$ cat src/rtl/spectro_rx_pkg.sv
// Shared state encoding and default geometry for the spectrometer frame receiver.
package spectro_rx_pkg;

  localparam int DEF_RTC_W      = 30;
  localparam int DEF_DATA_W     = 16;
  localparam int DEF_FIFO_DEPTH = 4;
  localparam int DEF_MAX_WORDS  = 400;

  typedef enum logic [2:0] {
    ST_ARMWAIT = 3'd0,
    ST_IDLE    = 3'd1,
    ST_RTC     = 3'd2,
    ST_DATA    = 3'd3,
    ST_END     = 3'd4
  } rx_state_e;

endpackage

$ cat src/rtl/spectro_frame_rx_if.sv
// Serial link from the transmitter plus the word stream toward the consumer.
interface spectro_frame_rx_if
  import spectro_rx_pkg::*;
#(
  parameter int DATA_W = DEF_DATA_W
);
  logic              s_frame;
  logic              s_sel;
  logic              s_valid;
  logic              s_data;
  logic [DATA_W-1:0] word_out;
  logic              word_valid;
  logic              word_ready;

  modport master (
    output s_frame, s_sel, s_valid, s_data, word_ready,
    input  word_out, word_valid
  );

  modport slave (
    input  s_frame, s_sel, s_valid, s_data, word_ready,
    output word_out, word_valid
  );
endinterface

$ cat src/rtl/rx_word_fifo.sv
// Synchronous word buffer; push into a full buffer succeeds only with a same-cycle pop.
module rx_word_fifo
  import spectro_rx_pkg::*;
#(
  parameter int DATA_W = DEF_DATA_W,
  parameter int DEPTH  = DEF_FIFO_DEPTH
) (
  input  logic              clk,
  input  logic              reset,
  input  logic              push,
  input  logic [DATA_W-1:0] din,
  input  logic              pop,
  output logic [DATA_W-1:0] dout,
  output logic              full,
  output logic              empty
);
  localparam int AW = $clog2(DEPTH);

  logic [DATA_W-1:0] mem [DEPTH];
  logic [AW:0]       wr_ptr;
  logic [AW:0]       rd_ptr;
  logic              do_push;
  logic              do_pop;

  assign empty   = (wr_ptr == rd_ptr);
  assign full    = (wr_ptr[AW] != rd_ptr[AW]) && (wr_ptr[AW-1:0] == rd_ptr[AW-1:0]);
  assign do_pop  = pop && !empty;
  assign do_push = push && (!full || do_pop);
  // Empty reads as zero so the head word has a defined value out of reset.
  assign dout    = empty ? '0 : mem[rd_ptr[AW-1:0]];

  // Pointer update; extra MSB distinguishes full from empty.
  always_ff @(posedge clk or posedge reset) begin
    if (reset) begin
      wr_ptr <= '0;
      rd_ptr <= '0;
    end else begin
      if (do_push) wr_ptr <= wr_ptr + (AW+1)'(1);
      if (do_pop)  rd_ptr <= rd_ptr + (AW+1)'(1);
    end
  end

  // Storage write, no reset needed since reads are gated by empty.
  always_ff @(posedge clk) begin
    if (do_push) mem[wr_ptr[AW-1:0]] <= din;
  end
endmodule

$ cat src/rtl/spectro_frame_rx.sv
// Spectrometer frame receiver: deserialises timestamp and memory words from a
// bit-serial link and buffers words for a ready/valid consumer.
//
// state   | meaning
// ARMWAIT | after reset or sequence error; wait for s_frame low
// IDLE    | between frames; waiting for a frame start in timestamp section
// RTC     | shifting in RTC_W timestamp bits
// DATA    | assembling DATA_W-bit words, gaps allowed
// END     | pulse frame_done and publish the word count
module spectro_frame_rx
  import spectro_rx_pkg::*;
#(
  parameter int RTC_W      = DEF_RTC_W,
  parameter int DATA_W     = DEF_DATA_W,
  parameter int FIFO_DEPTH = DEF_FIFO_DEPTH,
  parameter int MAX_WORDS  = DEF_MAX_WORDS
) (
  input  logic             clk,
  input  logic             reset,
  spectro_frame_rx_if.slave bus,
  output logic [RTC_W-1:0] rtc_out,
  output logic             rtc_valid,
  output logic             frame_done,
  output logic [8:0]       frame_words,
  output logic             err_short_rtc,
  output logic             err_partial,
  output logic             err_overflow,
  output logic             err_seq,
  output logic             busy
);
  localparam int CNT_MAX = (RTC_W > DATA_W) ? RTC_W : DATA_W;
  localparam int CNT_W   = $clog2(CNT_MAX + 1);

  rx_state_e         state;
  logic [CNT_W-1:0]  bit_cnt;
  logic [RTC_W-2:0]  rtc_sh;
  logic [DATA_W-2:0] word_sh;
  logic [8:0]        word_cnt;
  logic              push_q;
  logic [DATA_W-1:0] push_word;
  logic [DATA_W-1:0] fifo_dout;
  logic              fifo_full;
  logic              fifo_empty;
  logic              overflow;

  // Full implies non-empty, so word_ready alone means the pop will happen.
  assign overflow       = push_q && fifo_full && !bus.word_ready;
  assign bus.word_valid = !fifo_empty;
  assign bus.word_out   = fifo_dout;
  assign busy           = (state == ST_RTC) || (state == ST_DATA) || (state == ST_END);

  rx_word_fifo #(
    .DATA_W (DATA_W),
    .DEPTH  (FIFO_DEPTH)
  ) u_fifo (
    .clk   (clk),
    .reset (reset),
    .push  (push_q),
    .din   (push_word),
    .pop   (bus.word_ready),
    .dout  (fifo_dout),
    .full  (fifo_full),
    .empty (fifo_empty)
  );

  // Frame sequencing, deserialisation and registered status outputs.
  always_ff @(posedge clk or posedge reset) begin
    if (reset) begin
      state         <= ST_ARMWAIT;
      bit_cnt       <= '0;
      rtc_sh        <= '0;
      word_sh       <= '0;
      word_cnt      <= '0;
      push_q        <= 1'b0;
      push_word     <= '0;
      rtc_out       <= '0;
      rtc_valid     <= 1'b0;
      frame_done    <= 1'b0;
      frame_words   <= '0;
      err_short_rtc <= 1'b0;
      err_partial   <= 1'b0;
      err_overflow  <= 1'b0;
      err_seq       <= 1'b0;
    end else begin
      rtc_valid  <= 1'b0;
      frame_done <= 1'b0;
      push_q     <= 1'b0;
      if (overflow) err_overflow <= 1'b1;
      case (state)
        ST_ARMWAIT: begin
          if (!bus.s_frame) state <= ST_IDLE;
        end
        ST_IDLE: begin
          if (bus.s_frame) begin
            if (!bus.s_sel) begin
              state         <= ST_RTC;
              bit_cnt       <= '0;
              word_cnt      <= '0;
              err_short_rtc <= 1'b0;
              err_partial   <= 1'b0;
              err_overflow  <= 1'b0;
              err_seq       <= 1'b0;
            end else begin
              err_seq <= 1'b1;
              state   <= ST_ARMWAIT;
            end
          end
        end
        ST_RTC: begin
          if (!bus.s_frame) begin
            err_short_rtc <= 1'b1;
            state         <= ST_END;
          end else if (bus.s_valid) begin
            rtc_sh <= {rtc_sh[RTC_W-3:0], bus.s_data};
            if (bit_cnt == CNT_W'(RTC_W - 1)) begin
              rtc_out   <= {rtc_sh, bus.s_data};
              rtc_valid <= 1'b1;
              bit_cnt   <= '0;
              state     <= ST_DATA;
            end else begin
              bit_cnt <= bit_cnt + 1'b1;
            end
          end
        end
        ST_DATA: begin
          if (!bus.s_frame) begin
            if (bit_cnt != '0) err_partial <= 1'b1;
            bit_cnt <= '0;
            state   <= ST_END;
          end else if (bus.s_valid) begin
            if (bus.s_sel) begin
              word_sh <= {word_sh[DATA_W-3:0], bus.s_data};
              if (bit_cnt == CNT_W'(DATA_W - 1)) begin
                push_q    <= 1'b1;
                push_word <= {word_sh, bus.s_data};
                bit_cnt   <= '0;
                if (word_cnt < 9'(MAX_WORDS)) word_cnt <= word_cnt + 1'b1;
              end else begin
                bit_cnt <= bit_cnt + 1'b1;
              end
            end else begin
              err_seq <= 1'b1;
            end
          end
        end
        ST_END: begin
          frame_done  <= 1'b1;
          frame_words <= word_cnt;
          state       <= ST_IDLE;
        end
        default: state <= ST_ARMWAIT;
      endcase
    end
  end
endmodule

$ cat src/flat_wrapper.sv
// flat-port wrapper written by rule: the top's interface ports become plain ports
module spectro_frame_rx_flat import spectro_rx_pkg::*;
#(
  parameter int RTC_W      = DEF_RTC_W,
  parameter int DATA_W     = DEF_DATA_W,
  parameter int FIFO_DEPTH = DEF_FIFO_DEPTH,
  parameter int MAX_WORDS  = DEF_MAX_WORDS
)
  (clk, reset, rtc_out, rtc_valid, frame_done, frame_words, err_short_rtc, err_partial, err_overflow, err_seq, busy, bus_s_frame, bus_s_sel, bus_s_valid, bus_s_data, bus_word_ready, bus_word_out, bus_word_valid);
  spectro_frame_rx_if #(.DATA_W(DATA_W)) bus_i ();
  input  logic clk;
  input  logic reset;
  output logic [RTC_W-1:0] rtc_out;
  output logic rtc_valid;
  output logic frame_done;
  output logic [8:0] frame_words;
  output logic err_short_rtc;
  output logic err_partial;
  output logic err_overflow;
  output logic err_seq;
  output logic busy;
  input wire logic [$bits(bus_i.s_frame)-1:0] bus_s_frame;
  input wire logic [$bits(bus_i.s_sel)-1:0] bus_s_sel;
  input wire logic [$bits(bus_i.s_valid)-1:0] bus_s_valid;
  input wire logic [$bits(bus_i.s_data)-1:0] bus_s_data;
  input wire logic [$bits(bus_i.word_ready)-1:0] bus_word_ready;
  output wire logic [$bits(bus_i.word_out)-1:0] bus_word_out;
  output wire logic [$bits(bus_i.word_valid)-1:0] bus_word_valid;
  assign bus_i.s_frame = bus_s_frame;
  assign bus_i.s_sel = bus_s_sel;
  assign bus_i.s_valid = bus_s_valid;
  assign bus_i.s_data = bus_s_data;
  assign bus_i.word_ready = bus_word_ready;
  assign bus_word_out = bus_i.word_out;
  assign bus_word_valid = bus_i.word_valid;
  spectro_frame_rx #(.RTC_W(RTC_W), .DATA_W(DATA_W), .FIFO_DEPTH(FIFO_DEPTH), .MAX_WORDS(MAX_WORDS)) u_core (.clk(clk), .reset(reset), .bus(bus_i), .rtc_out(rtc_out), .rtc_valid(rtc_valid), .frame_done(frame_done), .frame_words(frame_words), .err_short_rtc(err_short_rtc), .err_partial(err_partial), .err_overflow(err_overflow), .err_seq(err_seq), .busy(busy));
endmodule
$ cat config.mk
export PLATFORM = ihp-sg13g2
export DESIGN_NAME = spectro_frame_rx_flat
export DESIGN_NICKNAME = d
export VERILOG_FILES = /design/src/rtl/spectro_rx_pkg.sv /design/src/rtl/spectro_frame_rx_if.sv /design/src/rtl/rx_word_fifo.sv /design/src/rtl/spectro_frame_rx.sv /design/src/flat_wrapper.sv
export SDC_FILE = /design/constraint.sdc
export NUM_CORES = 1
export LEC_CHECK = 0
export ABC_AREA = 1
export BUFFER_PORTS_ARGS = -buffer_cell sg13g2_buf_2
export CORE_MARGIN = 20
export CORE_UTILIZATION = 40
export DETAILED_ROUTE_END_ITERATION = 16
export PLACE_DENSITY_LB_ADDON = 0.2
export SYNTH_ARGS = -nofsm -noshare
export SYNTH_HDL_FRONTEND = slang
export SYNTH_HIERARCHICAL = 1
export SYNTH_SLANG_ARGS = --single-unit
$ cat constraint.sdc
create_clock -name clk -period 4.1 [get_ports clk]
set_input_delay 0.41 -clock clk [delete_from_list [all_inputs] [get_ports clk]]
set_output_delay 0.41 -clock clk [all_outputs]
set_load 0.02 [all_outputs]
# [Yosys cells after proc, flatten, opt, wreduce, memory -nomap -nowiden]
# Memories as Yosys holds them, arrays and structs flattened.
# Index checks and enable logic that the tools add are counted.
[op_classes] eq_ne=27 add_sub_neg=4 order_cmp=1 n_mux=56 n_reduce_logical=26
[op_table] op="9-bit 2-to-1 mux" n=7
[op_table] op="5-bit 2-to-1 mux" n=9
[op_table] op="2-bit inequality test, second input constant" n=14
[op_table] op="1-bit 2-to-1 mux" n=26
[op_table] op="5-bit AND reduction" n=4
[op_table] op="3-bit 2-to-1 mux" n=6
[op_table] op="9-bit case mux with 2 select lines" n=1
[op_table] op="16-bit 2-to-1 mux" n=1
[op_table] op="3-bit case mux with 5 select lines" n=1
[op_table] op="5-bit case mux with 3 select lines" n=1
[op_table] op="3-bit inequality test, second input constant" n=4
[op_table] op="4-bit AND reduction" n=3
[op_table] op="9-bit by 1-bit adder with 9-bit output, second input constant" n=1
[op_table] op="9-bit less-than comparator, second input constant" n=1
[op_table] op="8-bit AND reduction" n=1
[op_table] op="7-bit AND reduction" n=1
[op_table] op="3-bit by 1-bit adder with 3-bit output, second input constant" n=2
[op_table] op="3-bit by 2-bit equality test with 1-bit output, second input constant" n=2
[op_table] op="1-bit case mux with 2 select lines" n=3
[op_table] op="5-bit by 1-bit adder with 5-bit output, second input constant" n=1
[op_table] op="5-bit by 4-bit equality test with 1-bit output, second input constant" n=1
[op_table] op="5-bit equality test, second input constant" n=1
[op_table] op="1-bit logical AND" n=5
[op_table] op="5-bit nonzero test" n=1
[op_table] op="other kinds (12)" n=17
[totals] out_inout_bits=63 ff_bits=129 word_cells=132 mem_count=1 ramBits=64
[mem_list] name="u_core.u_fifo.mem" words=4 word_bits=16 rd=1 rd_clocked_by_memory_dff=0 write_ports=1 line_no="rx_word_fifo.sv:19" source="logic [DATA_W-1:0] mem [DEPTH];"

# [Depth between registers and ports, before layout]
# Gate-level depths: netlist of run 1.
[logic_depth] depth_word=8 depth_mapped=11 ltp_nobuf=11

# [By module]
# The synthesis of run 1 kept the hierarchy.
[by_module_without_submodules] module="spectro_frame_rx" area_per_inst_um2=9291.5 cells_per_inst=526 instances=1
[by_module_without_submodules] module="rx_word_fifo" area_per_inst_um2=7085.2 cells_per_inst=422 instances=1

# [Worst setup path after synthesis of run 1]
# No wires, ideal clock.
[synth_timing] kind="register to output" startpoint="register u_core.u_fifo.rd_ptr[1]" endpoint="output bus_word_out[0]" n_path_buf=1 path_slack_ns=2.807 stages_incl_launch_ff=6 t_arrival_ns=0.883 path_cell_list="dfrbpq_1 inv_1 nor2_2 buf_1 a221oi_1 nor2_1"
[synth_via] elab_chain_cells=2 elab_cells_between_ends=3 classes_between="eq/ne (1); mux (1); memory (1)"
[synth_lines] element="from (decl)" line_no="rx_word_fifo.sv:21" source="logic [AW:0] rd_ptr;"
[synth_lines] element="from (signal assigned)" line_no="rx_word_fifo.sv:39" source="if (do_pop) rd_ptr <= rd_ptr + (AW+1)'(1);"
[synth_lines] element="memory 4 x 16 bit or 3-bit equality test (tied branches)"
[synth_lines] element="16-bit 2-to-1 mux (*)" line_no="rx_word_fifo.sv:30" source="assign dout = empty ? '0 : mem[rd_ptr[AW-1:0]];"
[synth_lines] element="to (decl)" line_no="flat_wrapper.sv:27" source="output wire logic [$bits(bus_i.word_out)-1:0] bus_word_out;"
# Mark *: on every way between the ends. The rest lies on a longest branch, timed or not.

# [Worst setup path in the final report of run 1]
[layout_timing] startpoint="register u_core.u_fifo.rd_ptr[0]" endpoint="output bus_word_out[4]"
# The elaborated chain is that of the path after synthesis.

==> results of run 1 <==
## cells in the final DEF, fill, tap and decap left out
| cell | Yosys | final |
|---|---|---|
| nor2b_2 | 1 | 1 |
| nand3_1 | 12 | 12 |
| and3_1 | 1 | 1 |
| o21ai_1 | 84 | 84 |
| a22oi_1 | 1 | 1 |
| buf_8 | 12 | 33 |
| a221oi_1 | 16 | 16 |
| inv_2 | 4 | 4 |
| tiehi | 1 | 64 |
| nor2b_1 | 5 | 5 |
| buf_2 | 11 | 69 |
| xnor2_1 | 3 | 3 |
| nor2_2 | 7 | 7 |
| xor2_1 | 7 | 7 |
| buf_1 | 26 | 95 |
| nand2_2 | 74 | 74 |
| buf_16 | 4 | 16 |
| nand4_1 | 67 | 67 |
| dfrbpq_1 | 193 | 193 |
| nand2_1 | 153 | 153 |
| inv_1 | 85 | 86 |
| nor3_1 | 5 | 5 |
| mux2_1 | 7 | 7 |
| nand2b_1 | 7 | 7 |
| a21oi_1 | 70 | 70 |
| nor3_2 | 1 | 1 |
| nor2_1 | 80 | 80 |
| nand3b_1 | 5 | 5 |
## layer usage
layer,track usage,vias to the layer above,part of all wire
Metal3,0.1050,36,0.47
Metal2,0.1459,2860,0.53
Metal5,0,-,0
Metal1,-,3657,-
Metal4,0,0,0.0050
## power by group through the flow
stage | clock network, mW | logic [mW] | registers, mW
5_1_grt | 1.84 | 0.902 | 3.09
2_1_floorplan | 0 | 0.550 | 3.10
3_5_place_dp | 0 | 0.795 | 3.09
4_1_cts | 1.76 | 0.803 | 3.07
3_3_place_gp | 0 | 0.787 | 3.09
6_report | 1.73 | 0.789 | 3.07
## worst min-delay path by stage
stage,slack [ns],to,startpoint,depth (start not counted)
after floorplan,0.26,u_core/word_cnt[3],u_core/word_cnt[3],2
after global placement,0.27,u_core/word_cnt[3],u_core/word_cnt[3],2
after detailed placement,0.28,u_core/word_cnt[3],u_core/word_cnt[3],2
after CTS,0.21,u_core/rtc_sh[0],bus_s_data,3
after global routing,0.20,u_core/rtc_sh[0],bus_s_data,3
final,0.23,u_core/rtc_sh[0],bus_s_data,3
## registers in the layout (all words and copies together) (netlist names), 3 cells and up
name	cells
u_core/state	3
u_core/push_word	16
u_core/u_fifo/rd_ptr	3
u_core/word_sh	15
u_core/rtc_out	30
u_core/frame_words	9
u_core/bit_cnt	5
u_core/rtc_sh	29
u_core/word_cnt	9
u_core/u_fifo/mem	64
u_core/u_fifo/wr_ptr	3
## worst max-delay path, delay by kind of cell (launching register included)
kind / cells / cell delay, ns
simple gates: 1 / 0.07
buf+inv: 4 / 0.70
compound gates: 3 / 0.30
flops: 1 / 0.27
## cells by family after synthesis
group,after synthesis,synth area share
multiplexers,7,0.007755
other,1,0.0004432
buffers and inverters,148,0.08132
flip-flops,193,0.5773
AO/OA/AOI/OAI,171,0.1002
XOR/XNOR,10,0.008863
AND/OR/NAND/NOR,418,0.2241
## cell type report
type	count	area (um^2)
Inverter	89	491.7
Clock buffer	49	1504
Tie cell	64	464.5
Timing Repair Buffer	164	1315
Sequential cell	193	9455
Fill cell	2346	20900
Clock inverter	1	5.443
Multi-Input combinational cell	606	5583
## metrics by stage
stage	hold WS [ns]	total power [mW]	utilization
final	0.2315	5.583	0.4738
after global routing	0.1970	5.826	0.4738
after CTS	0.2143	5.626	0.4738
after detailed placement	0.2756	3.885	0.4358
after global placement	0.2719	3.873	0.4358
after floorplan	0.2616	3.650	-
==> flow_summary.json, run 1 <==
{
  "p_int_mw": 4.390,
  "drt-pass1-iter-count": 4,
  "wl_metal4_um": 133,
  "synth.top_cells.by_area": "dfrbpq_1 58%, nand2_1 6.8%, nand2_2 4.9%, o21ai_1 4.7%, nand4_1 4.5%",
  "hold_buffers": 0,
  "max_stage_delay_ns": 0.27,
  "crit_start": "u_core/u_fifo/rd_ptr[0]",
  "pre_cts_slack_ns": 2.214,
  "hold_violations": 0,
  "slew_headroom": 0.8720,
  "die_y_um": 242.3,
  "grt_pass1_wl_mm": 43.51,
  "holdCritPathClass": "input pin to register",
  "core-area_um2": 39720,
  "port_buffers": 69,
  "min_period_over_period": 0.5178,
  "synth_top_cell_by_area": "dfrbpq_1",
  "cap_violations": 0,
  "fin_area_um2": 18820,
  "routed_via_density": 5.620,
  "clk_pin_slew_ns": 0.03,
  "routabilityCongestion": 0.4943,
  "seq_area_frac_synth": 0.5773,
  "synth_cells": 948,
  "seq_power_share": 0.549,
  "cp_slowest_cell": "dfrbpq_1",
  "wl_metal2_mm": 13.86,
  "worst_pin_slew_ns": 0.3210,
  "syn_area_um2": 16380,
  "layout-area-overhead-vs-synth_pct": 14.91,
  "cp.arrival_ns": 1.71,
  "drv_fanout": 1,
  "critPathKind": "register to output pin",
  "initialDrtViolationCount": 220,
  "cts-resized-gates": 0,
  "slew_viol_final": 0,
  "h-tree-depth": 5,
  "reg2reg_depth": 9,
  "grt_max_degree": 17,
  "num_vias": 6553,
  "fin_tns_setup_ns": 0,
  "antenna_left": 0,
  "regToRegEndpoint": "u_core/u_fifo/mem[3][11]",
  "post_synth_num_cell_types": 29,
  "antenna_found_initial": 0,
  "timing.fmax_mhz": 471.1,
  "yosysTopAreaCellShare": 0.5773,
  "p_sw_mw": 1.192,
  "die_area_um2": 58730,
  "clk_latency_ns": 0.38,
  "pin_count": 70,
  "failed_checks": "max-fanout violations",
  "cts_buffer_depth": 3,
  "cp.required_ns": 3.69,
  "power.leakage_nw": 1405,
  "ir_drop_uv": 3612,
  "period_minus_slack_ns": 2.123,
  "post-cts-setup-buffer-count": 0,
  "synth_area_per_cell_um2": 17.28,
  "place_inst": 1116,
  "worst-path-max-fanout": 8,
  "combPwrFrac": 0.141,
  "swShare": 0.2134,
  "rsz0062_at_grt": "no",
  "layout-drive-gt1-share": 0.1758,
  "yosys-top-cells-count": "193 x dfrbpq_1, 153 x nand2_1, 85 x inv_1",
  "setup_ws_ns": 1.977,
  "ys_seq_elements": 193,
  "worst-r2r-setup-slack_ns": 2.41,
  "crit_top_cell": "buf_1",
  "wirelength_mm": 26.37,
  "tapCellCount": 0,
  "synth.most_common_cell": "dfrbpq_1",
  "cts_tree": "built",
  "die_w_um": 242.3,
  "start_util": 0.4123,
  "synth_warnings": 5,
  "drc": 0,
  "avgRoutedWirePerCell_um": 22.62,
  "grt_pass1_vias": 7132,
  "final_cells": 1166,
  "synth_ff_type": "dfrbpq_1",
  "setup_violations": 0,
  "route.metal3.wl_mm": 12.38,
  "power_frac_clock": 0.310,
  "place_area_um2": 17310,
  "cts_sinks": 193,
  "critPathCapture": "bus_word_out[4]",
  "fin_nets": 1174,
  "worst_clock_skew_ns": 0.01636,
  "setup.worst_path.start_class": "register",
  "track_usage": 0.06172,
  "endpoint_kind": "output pin",
  "r2r-start": "u_core/u_fifo/wr_ptr[0]",
  "root_buffer": "buf_8",
  "status": "complete, but fails checks",
  "overflow": 0,
  "dpl.hpwl_mm": 20.19,
  "cts_buffers": 49,
  "power_density_nw_per_um2": 296.7,
  "diodes": 0,
  "rows": 52,
  "worstPathCellList": "buf_1 > buf_1 > buf_1 > o21ai_1 > a21oi_1 > a221oi_1 > nor2_1 > buf_2"
}
Note: power is estimated with default switching activity, not from simulation.
==> inputs of run 2 (changes only) <==
==> constraint.sdc (replaced) <==
create_clock -name clk -period 1.89 [get_ports clk]
set_input_delay 0.189 -clock clk [delete_from_list [all_inputs] [get_ports clk]]
set_output_delay 0.189 -clock clk [all_outputs]
set_load 0.02 [all_outputs]
==> run 2 against run 1 <==
Largest power group unchanged. Non-clock buffer count is 9 higher. Final area grew 0.42%. The flow still finishes with violations (max-fanout violations). Critical path type unchanged. Routed wire length grew 2.1%.
==> flow_summary.json, run 2 (synthesis results as in run 1) <==
{
  "start_util": 0.4123,
  "num_vias": 6623,
  "cts_tree": "built",
  "tapCellCount": 0,
  "place_area_um2": 17380,
  "slew_headroom": 0.8584,
  "grt_pass1_wl_mm": 43.85,
  "timing.fmax_mhz": 595.8,
  "hold_violations": 0,
  "core-area_um2": 39720,
  "worst-path-max-fanout": 8,
  "rsz0062_at_grt": "no",
  "die_area_um2": 58730,
  "root_buffer": "buf_8",
  "port_buffers": 69,
  "grt_pass1_vias": 7121,
  "fin_nets": 1183,
  "die_w_um": 242.3,
  "wirelength_mm": 26.94,
  "routabilityCongestion": 0.4974,
  "final_util": 0.4758,
  "routed_via_density": 5.637,
  "endpoint_kind": "output pin",
  "clk_pin_slew_ns": 0.03,
  "overflow": 0,
  "track_usage": 0.06282,
  "critPathKind": "register to output pin",
  "layout-drive-gt1-share": 0.1813,
  "diodes": 0,
  "antenna_found_initial": 0,
  "worst_clock_skew_ns": 0.01117,
  "avgRoutedWirePerCell_um": 22.93,
  "period_minus_slack_ns": 1.679,
  "crit_start": "u_core/u_fifo/rd_ptr[0]",
  "ir_drop_uv": 17100,
  "dpl.hpwl_mm": 20.32,
  "drv_fanout": 1,
  "pin_count": 70,
  "slew_viol_final": 0,
  "rows": 52,
  "r2r-start": "u_core/u_fifo/wr_ptr[0]",
  "layout_common_cells": "193 x dfrbpq_1, 153 x nand2_1, 97 x buf_1",
  "drt-pass1-iter-count": 4,
  "cp.required_ns": 1.70,
  "power_density_nw_per_um2": 642.4,
  "grt_max_degree": 17,
  "failed_checks": "max-fanout violations",
  "antenna_left": 0,
  "worst-r2r-setup-slack_ns": 0.40,
  "post-cts-setup-buffer-count": 0,
  "cap_violations": 0,
  "worst_pin_slew_ns": 0.3551,
  "regToRegEndpoint": "u_core/u_fifo/mem[0][10]",
  "largest_register_ffs": 64,
  "layout_commonest_cell": "dfrbpq_1",
  "cts_buffers": 49,
  "drc": 0,
  "setup_violations": 0,
  "fin_tns_setup_ns": 0,
  "fin_area_um2": 18900,
  "cts_sinks": 193,
  "h-tree-depth": 5,
  "layout-area-overhead-vs-synth_pct": 15.40,
  "holdCritPathClass": "input pin to register",
  "power.leakage_nw": 1399,
  "min_period_over_period": 0.8881,
  "clk_latency_ns": 0.38,
  "cts_buffer_depth": 3,
  "status": "complete, but fails checks",
  "die_y_um": 242.3,
  "initialDrtViolationCount": 196,
  "reg2reg_depth": 9,
  "critPathCapture": "bus_word_out[11]",
  "cp.arrival_ns": 1.49,
  "hold_buffers": 0,
  "setup.worst_path.start_class": "register"
}
==> run 2: how the worst min path moves through the flow <==
stage / start / endpoint / slack [ns] / cells past startpoint
after floorplan: u_core/word_cnt[3] / u_core/word_cnt[3] / 0.26 / 2
after global placement: u_core/rtc_sh[18] / u_core/rtc_sh[19] / 0.27 / 2
after detailed placement: u_core/rtc_sh[21] / u_core/rtc_sh[22] / 0.28 / 2
after CTS: bus_s_data / u_core/rtc_sh[0] / 0.003 / 3
after global routing: bus_s_data / u_core/rtc_sh[0] / 0.005 / 3
final: bus_s_data / u_core/rtc_sh[0] / 0.02 / 3
==> run 2: per-stage QoR <==
step	hold WS (ns)	power, mW	instances	worst slack [ns]
floorplan	0.2616	7.903	1011	0.4142
global placement	0.2722	8.425	1125	0.3935
detailed placement	0.2773	8.435	1125	0.3995
CTS	0.002579	12.23	1175	0.05435
global route	0.005121	12.67	1175	0.05013
finish	0.01662	12.14	1175	0.2115
==> run 2: cell type report <==
cell class                      count  area (um^2)
Fill cell                        2333        20820
Sequential cell                   193         9455
Multi-Input combinational cell    606         5583
Clock buffer                       49         1504
Timing Repair Buffer              173         1393
Inverter                           89        493.5
Tie cell                           64        464.5
Clock inverter                      1        5.443
==> run 2: repair_timing <==
item / CTS / global route
pin swaps: 0 / 0
gates resized for setup: 1 / 3
setup endpoints to repair: 4 / 4
==> run 2: power by group <==
group	switching [mW]	total [mW]	internal, mW
clock network	1.25	3.77	2.51
registers	0.222	6.64	6.42
logic	1.12	1.73	0.610
total	2.60	12.1	9.54
==> run 2: critical path: stages, from the launching register on <==
cell	delay, ns
dfrbpq_1	0.22
buf_2	0.17
buf_2	0.15
buf_2	0.14
o21ai_1	0.08
a21oi_1	0.10
a221oi_1	0.06
nor2_1	0.08
buf_2	0.11
==> run 2: metal layers <==
| metal | wire length [um] | track usage | up-vias |
|---|---|---|---|
| Metal1 | - | - | 3681 |
| Metal3 | 12510 | 0.1059 | 47 |
| Metal2 | 14210 | 0.1499 | 2895 |
| Metal4 | 218 | 0 | 0 |
| Metal5 | 0 | 0 | - |
==> inputs of run 3 (changes only) <==
--- a/config.mk
+++ b/config.mk
@@ -8,9 +8,10 @@
 export ABC_AREA = 1
 export BUFFER_PORTS_ARGS = -buffer_cell sg13g2_buf_2
 export CORE_MARGIN = 20
-export CORE_UTILIZATION = 40
+export CORE_UTILIZATION = 54
 export DETAILED_ROUTE_END_ITERATION = 16
 export PLACE_DENSITY_LB_ADDON = 0.2
+export SETUP_SLACK_MARGIN = 0.15
 export SYNTH_ARGS = -nofsm -noshare
 export SYNTH_HDL_FRONTEND = slang
 export SYNTH_HIERARCHICAL = 1
==> run 3 against run 2 <==
The flow still finishes with violations (max-fanout violations). Via count increased by 0.82%. Fmax grew 4.0%. Routed wire length is 3.0% lower. Total power fell by 0.15%. Core utilization grew 17 points. Final area rose by 0.59%. Critical path type unchanged. Sequential share of layout area is 0.29 points lower. Count of clock-buffer cells in the layout did not move.
==> flow_summary.json, run 3 (synthesis results as in run 1) <==
{
  "num_vias": 6677,
  "drc": 0,
  "wirelength_mm": 26.13,
  "dpl.hpwl_mm": 19.85,
  "cp_top_family": "buffers and inverters",
  "clk_pin_slew_ns": 0.03,
  "antenna_found_initial": 0,
  "fin_area_um2": 19010,
  "reg2reg_depth": 9,
  "worstHoldStart": "bus_word_ready",
  "place_area_um2": 17440,
  "fillers": 1464,
  "max_stage_delay_ns": 0.19,
  "worstPathCellList": "buf_2 > buf_2 > nor2_2 > buf_1 > a221oi_1 > nor2_1 > buf_2",
  "grt_pass1_vias": 7039,
  "cts_buffer_depth": 3,
  "layout-drive-gt1-share": 0.1840,
  "worst_clock_skew_ns": 0.01043,
  "hold-path-endpoint": "u_core/u_fifo/rd_ptr[0]",
  "die_w_um": 214.1,
  "wl_metal2_mm": 14.47,
  "diodes": 0,
  "start_util": 0.5541,
  "min_period_over_period": 0.8537,
  "initialDrtViolationCount": 185,
  "min_delay_path_depth": 4,
  "layout_commonest_cell": "dfrbpq_1",
  "holdCritPathClass": "input pin to register",
  "ir_drop_uv": 9806,
  "slew_viol_final": 0,
  "cap_violations": 0,
  "power.leakage_nw": 777.6,
  "h-tree-depth": 5,
  "core-area_um2": 29560,
  "worst_pin_slew_ns": 0.3181,
  "port_buffers": 69,
  "fin_nets": 1193,
  "place_inst": 1130,
  "failed_checks": "max-fanout violations",
  "pin_count": 70,
  "period_minus_slack_ns": 1.613,
  "final_cells": 1185,
  "grt_max_degree": 17,
  "timing.fmax_mhz": 619.8,
  "rsz0062_at_grt": "no",
  "worst-path-max-fanout": 8,
  "clk_latency_ns": 0.37,
  "layout_common_cells": "193 x dfrbpq_1, 153 x nand2_1, 101 x buf_1",
  "cts_sinks": 193,
  "r2r-start": "u_core/u_fifo/wr_ptr[0]",
  "track_usage": 0.07820,
  "cts_buffers": 49,
  "cp.required_ns": 1.70,
  "worst-path-buf-inv": 4,
  "worst-r2r-setup-slack_ns": 0.36,
  "fin_tns_setup_ns": 0,
  "cts_tree": "built",
  "cp.arrival_ns": 1.42,
  "avgRoutedWirePerCell_um": 22.05,
  "drv_fanout": 1,
  "crit_top_cell": "buf_2",
  "setup.worst_path.start_class": "register",
  "hold_violations": 0,
  "layout-area-overhead-vs-synth_pct": 16.08,
  "setup_violations": 0,
  "die_y_um": 214.1,
  "root_buffer": "buf_8",
  "critPathKind": "register to output pin",
  "die_area_um2": 45860,
  "status": "complete, but fails checks",
  "wl_metal4_um": 236,
  "cp_slowest_cell": "dfrbpq_1",
  "routabilityCongestion": 0.5097,
  "endpoint_kind": "output pin",
  "grt_pass1_wl_mm": 42.85,
  "largest_register_ffs": 64,
  "regToRegEndpoint": "u_core/u_fifo/mem[0][12]",
  "final_util": 0.6432,
  "antenna_left": 0,
  "power_density_nw_per_um2": 637.7,
  "routed_via_density": 5.635,
  "overflow": 0,
  "tapCellCount": 0,
  "rows": 45,
  "drt-pass1-iter-count": 4,
  "slew_headroom": 0.8731,
  "route.metal3.wl_mm": 11.42
}
-- run 3: cell types whose count changed in the layout (fill, tap and decap cells not counted) --
cell           change
buf_8              +1
buf_2              +3
buf_4              +1
dlygate4sd3_1      +1
buf_1              +4
-- run 3: worst min-delay path, stage by stage --
cell and delay, ns:
buf_2 0.07, inv_1 0.06, nor2_1 0.06, xor2_1 0.05
-- run 3: worst max-delay path by stage --
stage | start | to | slack (ns) | cells past startpoint
2_1_floorplan | reset | u_core/bit_cnt[0] | 0.41 | 1
3_3_place_gp | u_core/u_fifo/wr_ptr[0] | u_core/u_fifo/mem[0][10] | 0.46 | 9
3_5_place_dp | u_core/u_fifo/wr_ptr[0] | u_core/u_fifo/mem[0][12] | 0.38 | 9
4_1_cts | u_core/u_fifo/rd_ptr[0] | bus_word_out[12] | 0.17 | 8
5_1_grt | u_core/u_fifo/rd_ptr[0] | bus_word_out[11] | 0.15 | 7
6_report | u_core/u_fifo/rd_ptr[0] | bus_word_out[1] | 0.28 | 7
-- run 3: where the power goes --
part / internal (mW) / total [mW] / switching [mW]
Clock: 2.51 / 3.72 / 1.21
Combinational: 0.627 / 1.76 / 1.13
Sequential: 6.42 / 6.64 / 0.226
Total: 9.56 / 12.1 / 2.56
-- run 3: per-stage QoR --
| stage | hold WS [ns] | power [mW] | setup slack [ns] |
|---|---|---|---|
| finish | 0.09615 | 12.12 | 0.2765 |
| global route | 0.07221 | 12.63 | 0.1489 |
| CTS | 0.001509 | 12.17 | 0.1666 |
| detailed placement | 0.2762 | 8.425 | 0.3848 |
| global placement | 0.2721 | 8.388 | 0.4552 |
| floorplan | 0.2616 | 7.903 | 0.4142 |
-- run 3: area by class of cell --
| cell class | count | area, um^2 | share of cell area |
|---|---|---|---|
| clock buffers | 49 | 1504 | 0.07913 |
| repair buffers | 183 | 1504 | 0.07913 |
| tie cells | 64 | 464.5 | 0.02443 |
| flip-flops and latches | 193 | 9455 | 0.4974 |
| multi-input cells | 606 | 5583 | 0.2937 |
| clock inverters | 1 | 5.443 | 0.0002863 |
| inverters | 89 | 493.5 | 0.02596 |
-- run 3: layer usage --
metal	global-route usage	part of all wire	vias to the layer above
Metal4	0.00009744	0.0090	0
Metal5	0	0	-
Metal2	0.1936	0.55	2922
Metal1	-	-	3715
Metal3	0.1264	0.44	40
-- run 3: timing repair --
action                                  4_1_cts  5_1_grt
resized for setup                             1        5
setup buffers                                 0        4
endpoints found under the setup margin       10       12
endpoints found under the hold margin         0        2
pin swaps                                     0        3
hold buffers                                  0        1
gates cloned                                  0        0
